==> src/rtl/npc_fetch_ctrl.sv <==
// Next-PC unit for the F stage: fetch PC register, next-PC selection, stall hold
// with a latched redirect, exception/eret override and fetch address-error detect.
module npc_fetch_ctrl #(
    parameter int               WIDTH      = 32,
    parameter logic [WIDTH-1:0] RESET_PC   = 32'h0000_3000,
    parameter logic [WIDTH-1:0] HANDLER_PC = 32'h0000_4180,
    parameter logic [WIDTH-1:0] IM_BASE    = 32'h0000_3000,
    parameter logic [WIDTH-1:0] IM_LIMIT   = 32'h0000_6FFC
) (
    input  logic             clk,
    input  logic             reset,
    input  logic             stall,
    input  logic             b_taken,
    input  logic [WIDTH-1:0] b_target,
    input  logic             j,
    input  logic [WIDTH-1:0] j_target,
    input  logic             jr,
    input  logic [WIDTH-1:0] jr_target,
    input  logic             exc_req,
    input  logic             eret,
    input  logic [WIDTH-1:0] epc,
    output logic [WIDTH-1:0] pc,
    output logic [WIDTH-1:0] pc_plus8,
    output logic             fetch_adel,
    output logic             redirect_pending
);

    logic [WIDTH-1:0] pc_q, pc_d;
    logic             pend_valid_q, pend_valid_d;
    logic [WIDTH-1:0] pend_target_q, pend_target_d;
    logic             redirect;
    logic [WIDTH-1:0] redir_tgt;

    assign redirect  = b_taken | j | jr;
    assign redir_tgt = b_taken ? b_target : (j ? j_target : jr_target);

    // exc/eret override everything including stall; a live redirect beats a latched one
    always_comb begin
        pc_d          = pc_q + WIDTH'(4);
        pend_valid_d  = pend_valid_q;
        pend_target_d = pend_target_q;
        if (exc_req) begin
            pc_d         = HANDLER_PC;
            pend_valid_d = 1'b0;
        end else if (eret) begin
            pc_d         = epc;
            pend_valid_d = 1'b0;
        end else if (stall) begin
            pc_d = pc_q;
            if (redirect) begin
                pend_valid_d  = 1'b1;
                pend_target_d = redir_tgt;
            end
        end else if (redirect) begin
            pc_d         = redir_tgt;
            pend_valid_d = 1'b0;
        end else if (pend_valid_q) begin
            pc_d         = pend_target_q;
            pend_valid_d = 1'b0;
        end
    end

    always_ff @(posedge clk) begin
        if (reset) begin
            pc_q          <= RESET_PC;
            pend_valid_q  <= 1'b0;
            pend_target_q <= '0;
        end else begin
            pc_q          <= pc_d;
            pend_valid_q  <= pend_valid_d;
            pend_target_q <= pend_target_d;
        end
    end

    assign pc               = pc_q;
    assign pc_plus8         = pc_q + WIDTH'(8);
    assign redirect_pending = pend_valid_q;
    assign fetch_adel       = (pc_q[1:0] != 2'b00) || (pc_q < IM_BASE) || (pc_q > IM_LIMIT);

endmodule

==> config.mk <==
export PLATFORM = ihp-sg13g2
export DESIGN_NAME = npc_fetch_ctrl
export DESIGN_NICKNAME = d
export VERILOG_FILES = /design/src/rtl/npc_fetch_ctrl.sv
export SDC_FILE = /design/constraint.sdc
export NUM_CORES = 1
export LEC_CHECK = 0
export ABC_AREA = 0
export BUFFER_PORTS_ARGS = -buffer_cell sg13g2_buf_2
export CAP_MARGIN = 30
export CORE_MARGIN = 25
export CORE_UTILIZATION = 50
export CTS_BUF_LIST = sg13g2_buf_2
export DETAILED_ROUTE_END_ITERATION = 10
export PLACE_DENSITY_LB_ADDON = 0.3
export REMOVE_ABC_BUFFERS = 1
export SLEW_MARGIN = 25
export SYNTH_ARGS = -nofsm -noshare
export SYNTH_HDL_FRONTEND = slang
export SYNTH_SLANG_ARGS = --single-unit
export TNS_END_PERCENT = 5
==> constraint.sdc <==
create_clock -name clk -period 5 [get_ports clk]
set_clock_uncertainty 0.2 [all_clocks]
set_input_delay 0.5 -clock clk [delete_from_list [all_inputs] [get_ports clk]]
set_output_delay 0.5 -clock clk [all_outputs]
set_load 0.05 [all_outputs]
# Word-level counts from Yosys, hierarchy flattened
# Cells that the tools add are included.
[op_classes] add_sub_neg=2 mul=0 div=0 order_cmp=2 n_eq_ne=2 shifts=0 n_mux=7 bitwise_logic=5 n_reduce_logical=6
[ops] op="$mux 32" count=6
[ops] op="$add 32x3->32 const B" count=1
[ops] op="$add 32x4->32 const B" count=1
[ops] op="$gt 32x15->1 const B" count=1
[ops] op="$lt 32x14->1 const B" count=1
[ops] op="$mux 15" count=1
[ops] op="$reduce_and 4->1" count=1
[ops] op="$reduce_or 4->1" count=1
[ops] op="$ne 3x1->1 const B" count=1
[ops] op="$not 1->1" count=3
[ops] op="$logic_or 1x1->1" count=2
[ops] op="$ne 2x1->1 const B" count=1
[ops] op="$or 1x1->1" count=2
[ops] op="$reduce_bool 2->1" count=1
[ops] op="$reduce_or 2->1" count=1
[word_totals] regBits=65 latchBits=0 ram_bits=0 mem_bits_ro=0 out_inout_bits=66 elab_cells=28 n_memories=0

# Logic depth before layout (Yosys ltp)
# Gate-level depths: netlist of run 1.
[depth] word_depth=6 mapped_depth=9 mapped_depth_nobuf=6

# Least setup slack after synthesis of run 1
# No wires, ideal clock.
[synth_timing] path_type="register to output" start="register pc_q[5], in the netlist pc[5]" end="output pc_plus8[31]" t_arrival_ps=1765 path_slack_ps=2535 path_stages_with_launch=9 path_cell_list="dfrbpq_1 -> buf_8 -> nand4_1 -> buf_4 -> nor4_2 -> and3_1 -> buf_8 -> nand4_1 -> xnor2_1"
[synth_between] elab_chain_cells=1
[synth_rtl] item="start, declared" line="28" source="logic [WIDTH-1:0] pc_q, pc_d;"
[synth_rtl] item="start signal, assigned" line="69" source="pc_q <= pc_d;"
[synth_rtl] item="$add 32x4->32" line="76" source="assign pc_plus8 = pc_q + WIDTH'(8);"
[synth_rtl] item="end, declared" line="23" source="output logic [WIDTH-1:0] pc_plus8,"
# Every way passes these cells.

# Final worst setup path of run 1
# Same ends and word-level chain as after synthesis.

==> results_dict.tcl, run 1 <==
set metrics [dict create \
    path_max_fanout 8 \
    area_growth_pct 23.2 \
    worstPathArrival_ps 2250 \
    clock_latency_ps 330 \
    grt-ovfl-total 0 \
    drive_gt1_share_pct 20.7 \
    antenna_found_initial 0 \
    vias 6223 \
    synth-seq-cells 65 \
    worst_hold_slack_ps 108 \
    synth.area.top_cells "dfrbpq_1, a21oi_1, nand2_1, o21ai_1, mux2_1" \
    drtAntennaViolNets 0 \
    io_buffers 201 \
    drv_fanout 1 \
    yosys_warnings 1 \
    die_y_um 192 \
    drt_drc_violations_left 0 \
    cp-start-kind "register" \
    max_freq_ghz 0.339 \
    period_share_pct 59.0 \
    end_kind "output pin" \
    finalSetupViolations 0 \
    core_um2 19700 \
    cts.repair.resized 0 \
    track_usage_pct 10.6 \
    timing.final.crit_period_ps 2950 \
    worstReg2RegStart "pc[5]$_SDFFE_PP0P_" \
    root_buffer "buf_2" \
    ys_seq_area_share_pct 31.6 \
    avgRoutedWirePerCell_um 27.7 \
    startpoint "pc[5]$_SDFFE_PP0P_" \
    worstSetupPathType "reg2out" \
    worst_pin_slew_ps 405 \
    syn_inst 790 \
    fp.dieW_um 192 \
    hp-class "reg2reg" \
    drt-initial-drc-count 335 \
    final_area_um2 12400 \
    status "finished, violations left" \
    initial_core_util_pct 51.1 \
    maxCapViolations 0 \
    cts_setup_buffers 0 \
    setup_tns_ps 0 \
    hold_buffers 0 \
    placed_area_um2 12200 \
    drt_pass1_iterations 4 \
    violations "fanout limit" \
    ctsLongestPathBuffers 2 \
    synth_ff_type "dfrbpq_1" \
    layout.cells.most_common "buf_2" \
    cts_buffers 17 \
    hold_viol 0 \
    num_rows 37 \
    nNetsFinal 1203 \
    grt_max_degree 17 \
    leakage_nw 493 \
    grt_first_pass_wirelength_um 43800 \
    drv_slew 0 \
    grt_pass1_vias 6114 \
    cp.required_ps 4300 \
    netlist_area_um2 10100 \
    peakVddDrop_mv 2.12 \
    top_level_ports 202 \
    ys_types 34 \
    min_from "pend_target_q[3]$_SDFFE_PP0P_" \
    vias_per_cell 5.76 \
    power_density_nw_per_um2 98.9 \
    rsz0062_at_grt "false" \
    taps 0 \
    wl_um 29900 \
    synth_top_area_share_pct 31.6 \
    yosys.area.top_type "dfrbpq_1" \
    diodes 0 \
    cts_max_level 4 \
    cts_tree "built" \
    layoutNonFillerInstCount 1080 \
    place.gp.congestion 0.555 \
    cts_sinks 65 \
    layout_common_cells "buf_2, nand2_1, a21oi_1" \
    avgSynthCellArea_um2 12.8 \
    die_area_um2 36900 \
    clkTransAtPathRegs_ps 60 \
    dp_cells 1048 \
    place_hpwl_um 24700 \
    max_slew_margin_pct 83.8 \
]
## cell families (layout without fill, tap and decap cells)
family	after synthesis	count (layout)	synth area share (%)
other	1	65	0.0720
flip-flops	65	65	31.6
AO/OA/AOI/OAI	215	215	21.0
buffers and inverters	126	352	9.61
XOR/XNOR	43	43	6.19
AND/OR/NAND/NOR	307	307	25.6
multiplexers	33	33	5.94
## through the flow
| stage | total power, W | utilization [%] | setup WS, ps |
|---|---|---|---|
| after detailed placement | 0.00102 | 61.8 | 2420 |
| after global routing | 0.00128 | 63.0 | 1820 |
| after floorplan | 0.000900 | - | 2200 |
| after CTS | 0.00123 | 63.0 | 2040 |
| after global placement | 0.00102 | 61.8 | 2480 |
| final | 0.00123 | 63.0 | 2050 |
## state kept, by name, indices dropped and copies added, names as in the netlist
| name | count |
|---|---|
| redirect_pending | 1 |
| pend_target_q | 32 |
| pc | 32 |
## metal layers
metal / vias up / wire length (um) / global-route usage [%]
Metal5: - / 0 / 0
Metal4: 0 / 1430 / 0.366
Metal3: 214 / 12800 / 16.2
Metal2: 2773 / 15700 / 27.1
Metal1: 3236 / - / -
## synthesized netlist by cell type, types with 3 or more instances
master / n
a21o_1: 5
dfrbpq_1: 65
inv_1: 42
a21oi_1: 94
buf_2: 15
xnor2_1: 35
o21ai_1: 78
nand3_1: 31
nor2_1: 73
a22oi_1: 16
a221oi_1: 21
buf_1: 61
nor4_1: 7
and2_1: 5
nand2b_1: 22
nand4_1: 13
and3_1: 7
nand2_1: 102
buf_4: 3
nor3_1: 17
xor2_1: 8
mux2_1: 33
buf_8: 5
nor2b_1: 15
or2_1: 4
and4_1: 4
## final cells by class
type,count,area (um2)
tie,65,472
inverter,42,229
sequential,65,3180
multi-input combinational,598,5920
fill,1185,7310
timing repair buffer,278,2380
clock buffer,17,154
clock inverter,15,81.6
## worst max-delay path, stage by stage (launching register included)
cell and delay (ps):
dfrbpq_1 290, nand4_1 380, nor4_2 440, and3_1 300, nand4_1 220, xnor2_1 140
buf_2 150
## where the power goes
group | switching [W] | total (W) | internal [W]
Sequential | 0.0000199 | 0.000743 | 0.000723
Clock | 0.000143 | 0.000219 | 0.0000752
Combinational | 0.000165 | 0.000266 | 0.000101
Total | 0.000328 | 0.00123 | 0.000900
## path summary, 6_finish.rpt
| kind | endpoint | slack (ps) | depth (start not counted) |
|---|---|---|---|
| worst max-delay path | pc_plus8[31] | 2050 | 6 |
| worst min-delay path | pend_target_q[3]$_SDFFE_PP0P_ | 110 | 2 |
| worst max register to register | pc[15]$_SDFFE_PP0P_ | 2810 | 7 |
| worst min register to register | pend_target_q[3]$_SDFFE_PP0P_ | 110 | 2 |
No activity file was read; power rests on OpenSTA's default activity.
==> inputs of run 2 (changes only) <==
Settings changed: CORE_UTILIZATION 50 to 49.
Clock period 5 ns to 2.4 ns, I/O delays scaled along.
==> run 2 against run 1 <==
Net effect: the run still ends with fanout limit unresolved; combinational power rose by 130%; via count rose by 5.0%; first-iteration DRC count is 6.3% higher; highest routed layer is now Metal5.
==> results_dict.tcl, run 2 (same netlist as run 1, synthesis figures left out) <==
set metrics [dict create \
    track_usage_pct 11.0 \
    maxCapViolations 0 \
    core_um2 19900 \
    path_common_cell "buf_2" \
    utilization_pct 66.7 \
    cp.required_ps 1960 \
    antenna_found_initial 0 \
    violations "fanout limit" \
    worst_hold_slack_ps 24.2 \
    dp_cells 1055 \
    avgRoutedWirePerCell_um 27.0 \
    place_hpwl_um 24800 \
    vias_per_cell 5.74 \
    cts_tree "built" \
    ctsLongestPathBuffers 2 \
    clkTransAtPathRegs_ps 70 \
    top_level_ports 202 \
    grt-ovfl-total 0 \
    die_y_um 193 \
    status "finished, violations left" \
    worstSetupPathType "reg2out" \
    nNetsFinal 1261 \
    layoutNonFillerInstCount 1138 \
    diodes 0 \
    drv_slew 0 \
    worst_path_max_delay_cell "dfrbpq_1" \
    cp_num_buf_inv 3 \
    end_kind "output pin" \
    drt_pass1_iterations 4 \
    rsz0062_at_grt "true" \
    max_freq_ghz 0.444 \
    wl_um 30800 \
    place.gp.congestion 0.563 \
    timing.final.crit_period_ps 2250 \
    cp-start-kind "register" \
    cts_buffers 17 \
    period_share_pct 93.9 \
    drv_fanout 1 \
    grt-busiest-layer "Metal2" \
    path_max_fanout 8 \
    drtAntennaViolNets 0 \
    num_rows 37 \
    cts_sinks 65 \
    max_slew_margin_pct 84.2 \
    root_buffer "buf_2" \
    area_growth_pct 31.8 \
    finalSetupViolations 0 \
    layout_common_cells "buf_2, nand2_1, a21oi_1" \
    drt_drc_violations_left 0 \
    fp.dieW_um 193 \
    worstPathArrival_ps 1810 \
    initial_core_util_pct 50.6 \
    leakage_nw 480 \
    grt_first_pass_wirelength_um 45800 \
    fillers 1091 \
    cts_max_level 4 \
    cp_slowest_stage_delay_ps 300 \
    use_metal2_pct 27.9 \
    grtUsagemetal4_pct 0.326 \
    crit_family "simple AND/OR/NAND/NOR gates" \
    peakVddDrop_mv 3.57 \
    hp-class "in2reg" \
    grt_max_degree 17 \
    drive_gt1_share_pct 20.6 \
    metal3_usage_pct 16.8 \
    power_density_nw_per_um2 196 \
    grt_pass1_vias 6546 \
    layout.cells.most_common "buf_2" \
    die_area_um2 37400 \
    clock_latency_ps 330 \
    drt-initial-drc-count 356 \
    crit_chain "nand3_1 > nor4_2 > buf_2 > buf_2 > nand2_2 > nor2_2 > nand4_1 > xnor2_1 > buf_4" \
    hold_viol 0 \
    io_buffers 201 \
    taps 0 \
    worst_pin_slew_ps 397 \
    vias 6532 \
]
run 2: report_power, final:
| part | internal (W) | switching, W |
|---|---|---|
| Combinational | 0.000253 | 0.000353 |
| Sequential | 0.00151 | 0.0000399 |
| Clock | 0.000157 | 0.000289 |
run 2: layer usage:
layer	vias up	routed length (um)
Metal1	3360	-
Metal2	2946	16200
Metal3	224	13100
Metal4	2	1480
Metal5	-	22
run 2: what timing repair did:
action                     4_1_cts  5_1_grt
hold buffers                    35       11
setup endpoints to repair        1       11
pin swaps                        2        2
hold endpoints to repair        34       11
setup buffers                    1        4
gates resized for setup          0        6
run 2: worst min-delay path, cell delays in order:
cell     delay [ps]
buf_2            60
mux2_1          120
nand2_1          40
a21oi_1          60
run 2: path summary, 6_finish.rpt:
path | to | depth (start not counted) | slack, ps | from
worst max-delay path | pc_plus8[25] | 9 | 150 | pc[9]$_SDFFE_PP0P_
worst min register to register | pend_target_q[22]$_SDFFE_PP0P_ | 2 | 110 | pend_target_q[22]$_SDFFE_PP0P_
worst max register to register | pc[23]$_SDFFE_PP0P_ | 9 | 250 | pc[9]$_SDFFE_PP0P_
worst min-delay path | pend_target_q[11]$_SDFFE_PP0P_ | 4 | 20 | b_target[11]
run 2: layout make-up:
| class | instances | area, um2 | area share, % |
|---|---|---|---|
| repair buffers | 336 | 3240 | 24.4 |
| clock inverters | 15 | 81.6 | 0.614 |
| multi-input cells | 598 | 5930 | 44.6 |
| inverters | 42 | 229 | 1.72 |
| clock buffers | 17 | 154 | 1.16 |
| tie cells | 65 | 472 | 3.55 |
| flip-flops and latches | 65 | 3190 | 24.0 |
run 2: per-stage QoR:
| step | cell area (um2) | setup TNS [ps] | setup slack, ps | power (W) |
|---|---|---|---|---|
| final | 13300 | 0 | 147 | 0.00260 |
| after global routing | 13300 | -16.2 | -16.2 | 0.00271 |
| after CTS | 13100 | 0 | 16.4 | 0.00259 |
| after detailed placement | 12200 | 0 | 354 | 0.00213 |
| after global placement | 12200 | 0 | 415 | 0.00212 |
| after floorplan | 9810 | -224 | -136 | 0.00187 |
==> inputs of run 3 (changes only) <==
Settings changed: CORE_UTILIZATION 49 to 50.
Clock period 2.4 ns to 2.1 ns, I/O delays scaled along.
==> run 3 against run 2 <==
Net effect: the run ends with fanout limit, setup timing unresolved; first-iteration DRC count rose by 63%; critical path depth fell by 1; via count rose by 5.6%; sequential cell count did not move; clock-buffer cell count did not move; sequential share of layout area fell by 0.94 points; global-route usage rose by 0.33 points; critical path type unchanged; critical endpoint is now pc_plus8[28]; largest cell class unchanged; highest routed layer unchanged.
==> results_dict.tcl, run 3 (same netlist as run 1, synthesis figures left out) <==
set metrics [dict create \
    cp.depth 8 \
    grt-ovfl-total 0 \
    placed_area_um2 12400 \
    grt_pass1_vias 6696 \
    violations "fanout limit, setup timing" \
    maxCapViolations 0 \
    area_growth_pct 37.2 \
    worstSetupPathType "reg2out" \
    grt_max_degree 17 \
    path_max_fanout 6 \
    startpoint "pc[12]$_SDFFE_PP1P_" \
    place.gp.congestion 0.568 \
    diodes 0 \
    crit_chain "nand2_1 > nor4_2 > buf_2 > buf_8 > nand3_1 > nor2_1 > xnor2_1 > buf_8" \
    reg2reg_depth 9 \
    drt_drc_violations_left 0 \
    metal3_length_um 13500 \
    fin_ws_ps -68.9 \
    cp_slowest_stage_delay_ps 260 \
    end_kind "output pin" \
    vias 6898 \
    worst_path_max_delay_cell "dfrbpq_1" \
    fp.dieW_um 192 \
    peakVddDrop_mv 7.30 \
    cp_num_buf_inv 3 \
    metal2Wirelength_um 16000 \
    drive_gt1_share_pct 20.7 \
    hold_viol 0 \
    max_slew_margin_pct 85.9 \
    crit_family "simple AND/OR/NAND/NOR gates" \
    rsz0062_at_grt "true" \
    track_usage_pct 11.3 \
    cts_max_level 4 \
    io_buffers 201 \
    timing.final.crit_period_ps 2170 \
    drv_fanout 1 \
    clock_latency_ps 340 \
    cts_tree "built" \
    clkTransAtPathRegs_ps 70 \
    drtAntennaViolNets 0 \
    wl_metal4_um 2380 \
    nNetsFinal 1298 \
    worstReg2RegStart "pc[12]$_SDFFE_PP1P_" \
    drt-initial-drc-count 581 \
    vias_per_cell 5.87 \
    taps 0 \
    leakage_nw 449 \
    timing.rr.end "pc[19]$_SDFFE_PP0P_" \
    die_y_um 192 \
    period_share_pct 103 \
    drt_pass1_iterations 5 \
    cp-endpoint "pc_plus8[28]" \
    initial_core_util_pct 51.1 \
    num_rows 37 \
    root_buffer "buf_2" \
    worstPathArrival_ps 1760 \
    avgRoutedWirePerCell_um 27.2 \
    finalSetupViolations 4 \
    fillers 1037 \
    worst_pin_slew_ps 353 \
    top_level_ports 202 \
    cp-start-kind "register" \
    pre_cts_ws_ps 215 \
    power_density_nw_per_um2 218 \
    grt_first_pass_wirelength_um 47000 \
    ctsLongestPathBuffers 2 \
    layout.cells.most_common "buf_2" \
    wl_um 31900 \
    highest_layer "Metal5" \
    cts_sinks 65 \
    cp.required_ps 1690 \
    cts_buffers 17 \
    drv_slew 0 \
    antenna_found_initial 0 \
    path_common_cell "buf_8" \
    layout_common_cells "buf_2, buf_1, nand2_1" \
    max_freq_ghz 0.461 \
    die_area_um2 36900 \
    hp-class "in2reg" \
    reg2reg_slack_ps 80 \
    place_hpwl_um 25300 \
    final_area_um2 13800 \
    status "finished, violations left" \
    core_um2 19700 \
]
[run 3: cell count changes in the layout (fill, tap and decap cells not counted), sizes merged]
| cell | change |
|---|---|
| buf | +26 |
| dlygate4sd3 | +11 |
[run 3: worst min-delay path by stage]
stage / start / endpoint / slack, ps / cells past startpoint
2_1_floorplan: reset / pend_target_q[0]$_SDFFE_PP0P_ / 60 / 1
3_3_place_gp: pend_target_q[23]$_SDFFE_PP0P_ / pend_target_q[23]$_SDFFE_PP0P_ / 90 / 2
3_5_place_dp: pend_target_q[9]$_SDFFE_PP0P_ / pend_target_q[9]$_SDFFE_PP0P_ / 90 / 2
4_1_cts: b_target[30] / pend_target_q[30]$_SDFFE_PP0P_ / 2 / 4
5_1_grt: epc[14] / pc[14]$_SDFFE_PP0P_ / 3 / 5
6_report: b_target[14] / pend_target_q[14]$_SDFFE_PP0P_ / 20 / 5
[run 3: metal layers]
metal / vias to the layer above / global-route usage (%)
Metal1: 3434 / -
Metal2: 3096 / 29.0
Metal3: 351 / 17.1
Metal4: 17 / 0.451
Metal5: - / 0
[run 3: worst reg2reg max path, delay by kind of cell, from the launching register on]
family | cells | stage delay, ps
buffers and inverters | 3 | 680
and+or+nand+nor | 5 | 620
DFF | 1 | 260
xor gates and xnor gates | 1 | 160
[run 3: repair_timing]
item                       CTS  global route
hold endpoints to repair    49             3
hold buffers                54             3
setup buffers                6            11
pin swaps                    2             7
resized for setup            7            26
setup endpoints to repair    9            21
[run 3: cell type report]
type / instances / area (um2) / share of cell area [%]
multi-input cells: 598 / 5930 / 42.9
repair buffers: 373 / 3780 / 27.3
flip-flops and latches: 65 / 3190 / 23.1
tie cells: 65 / 472 / 3.41
inverters: 42 / 229 / 1.65
clock buffers: 17 / 154 / 1.11
clock inverters: 15 / 81.6 / 0.590
[run 3: through the flow]
step | util, % | hold slack [ps] | std cells | setup TNS (ps) | total power [W]
2_1_floorplan | - | 62.7 | 770 | -3570 | 0.00214
3_3_place_gp | 62.6 | 86.4 | 1069 | 0 | 0.00243
3_5_place_dp | 62.6 | 91.0 | 1069 | 0 | 0.00244
4_1_cts | 68.7 | 1.55 | 1161 | -57.3 | 0.00299
5_1_grt | 70.1 | 2.84 | 1175 | -1500 | 0.00313
6_report | 70.1 | 17.8 | 1175 | -164 | 0.00301
[run 3: report_power, final]
group / switching (W) / internal [W] / total (W)
Sequential: 0.0000342 / 0.00172 / 0.00176
Clock: 0.000333 / 0.000179 / 0.000512
Combinational: 0.000426 / 0.000318 / 0.000744
Total: 0.000793 / 0.00222 / 0.00301
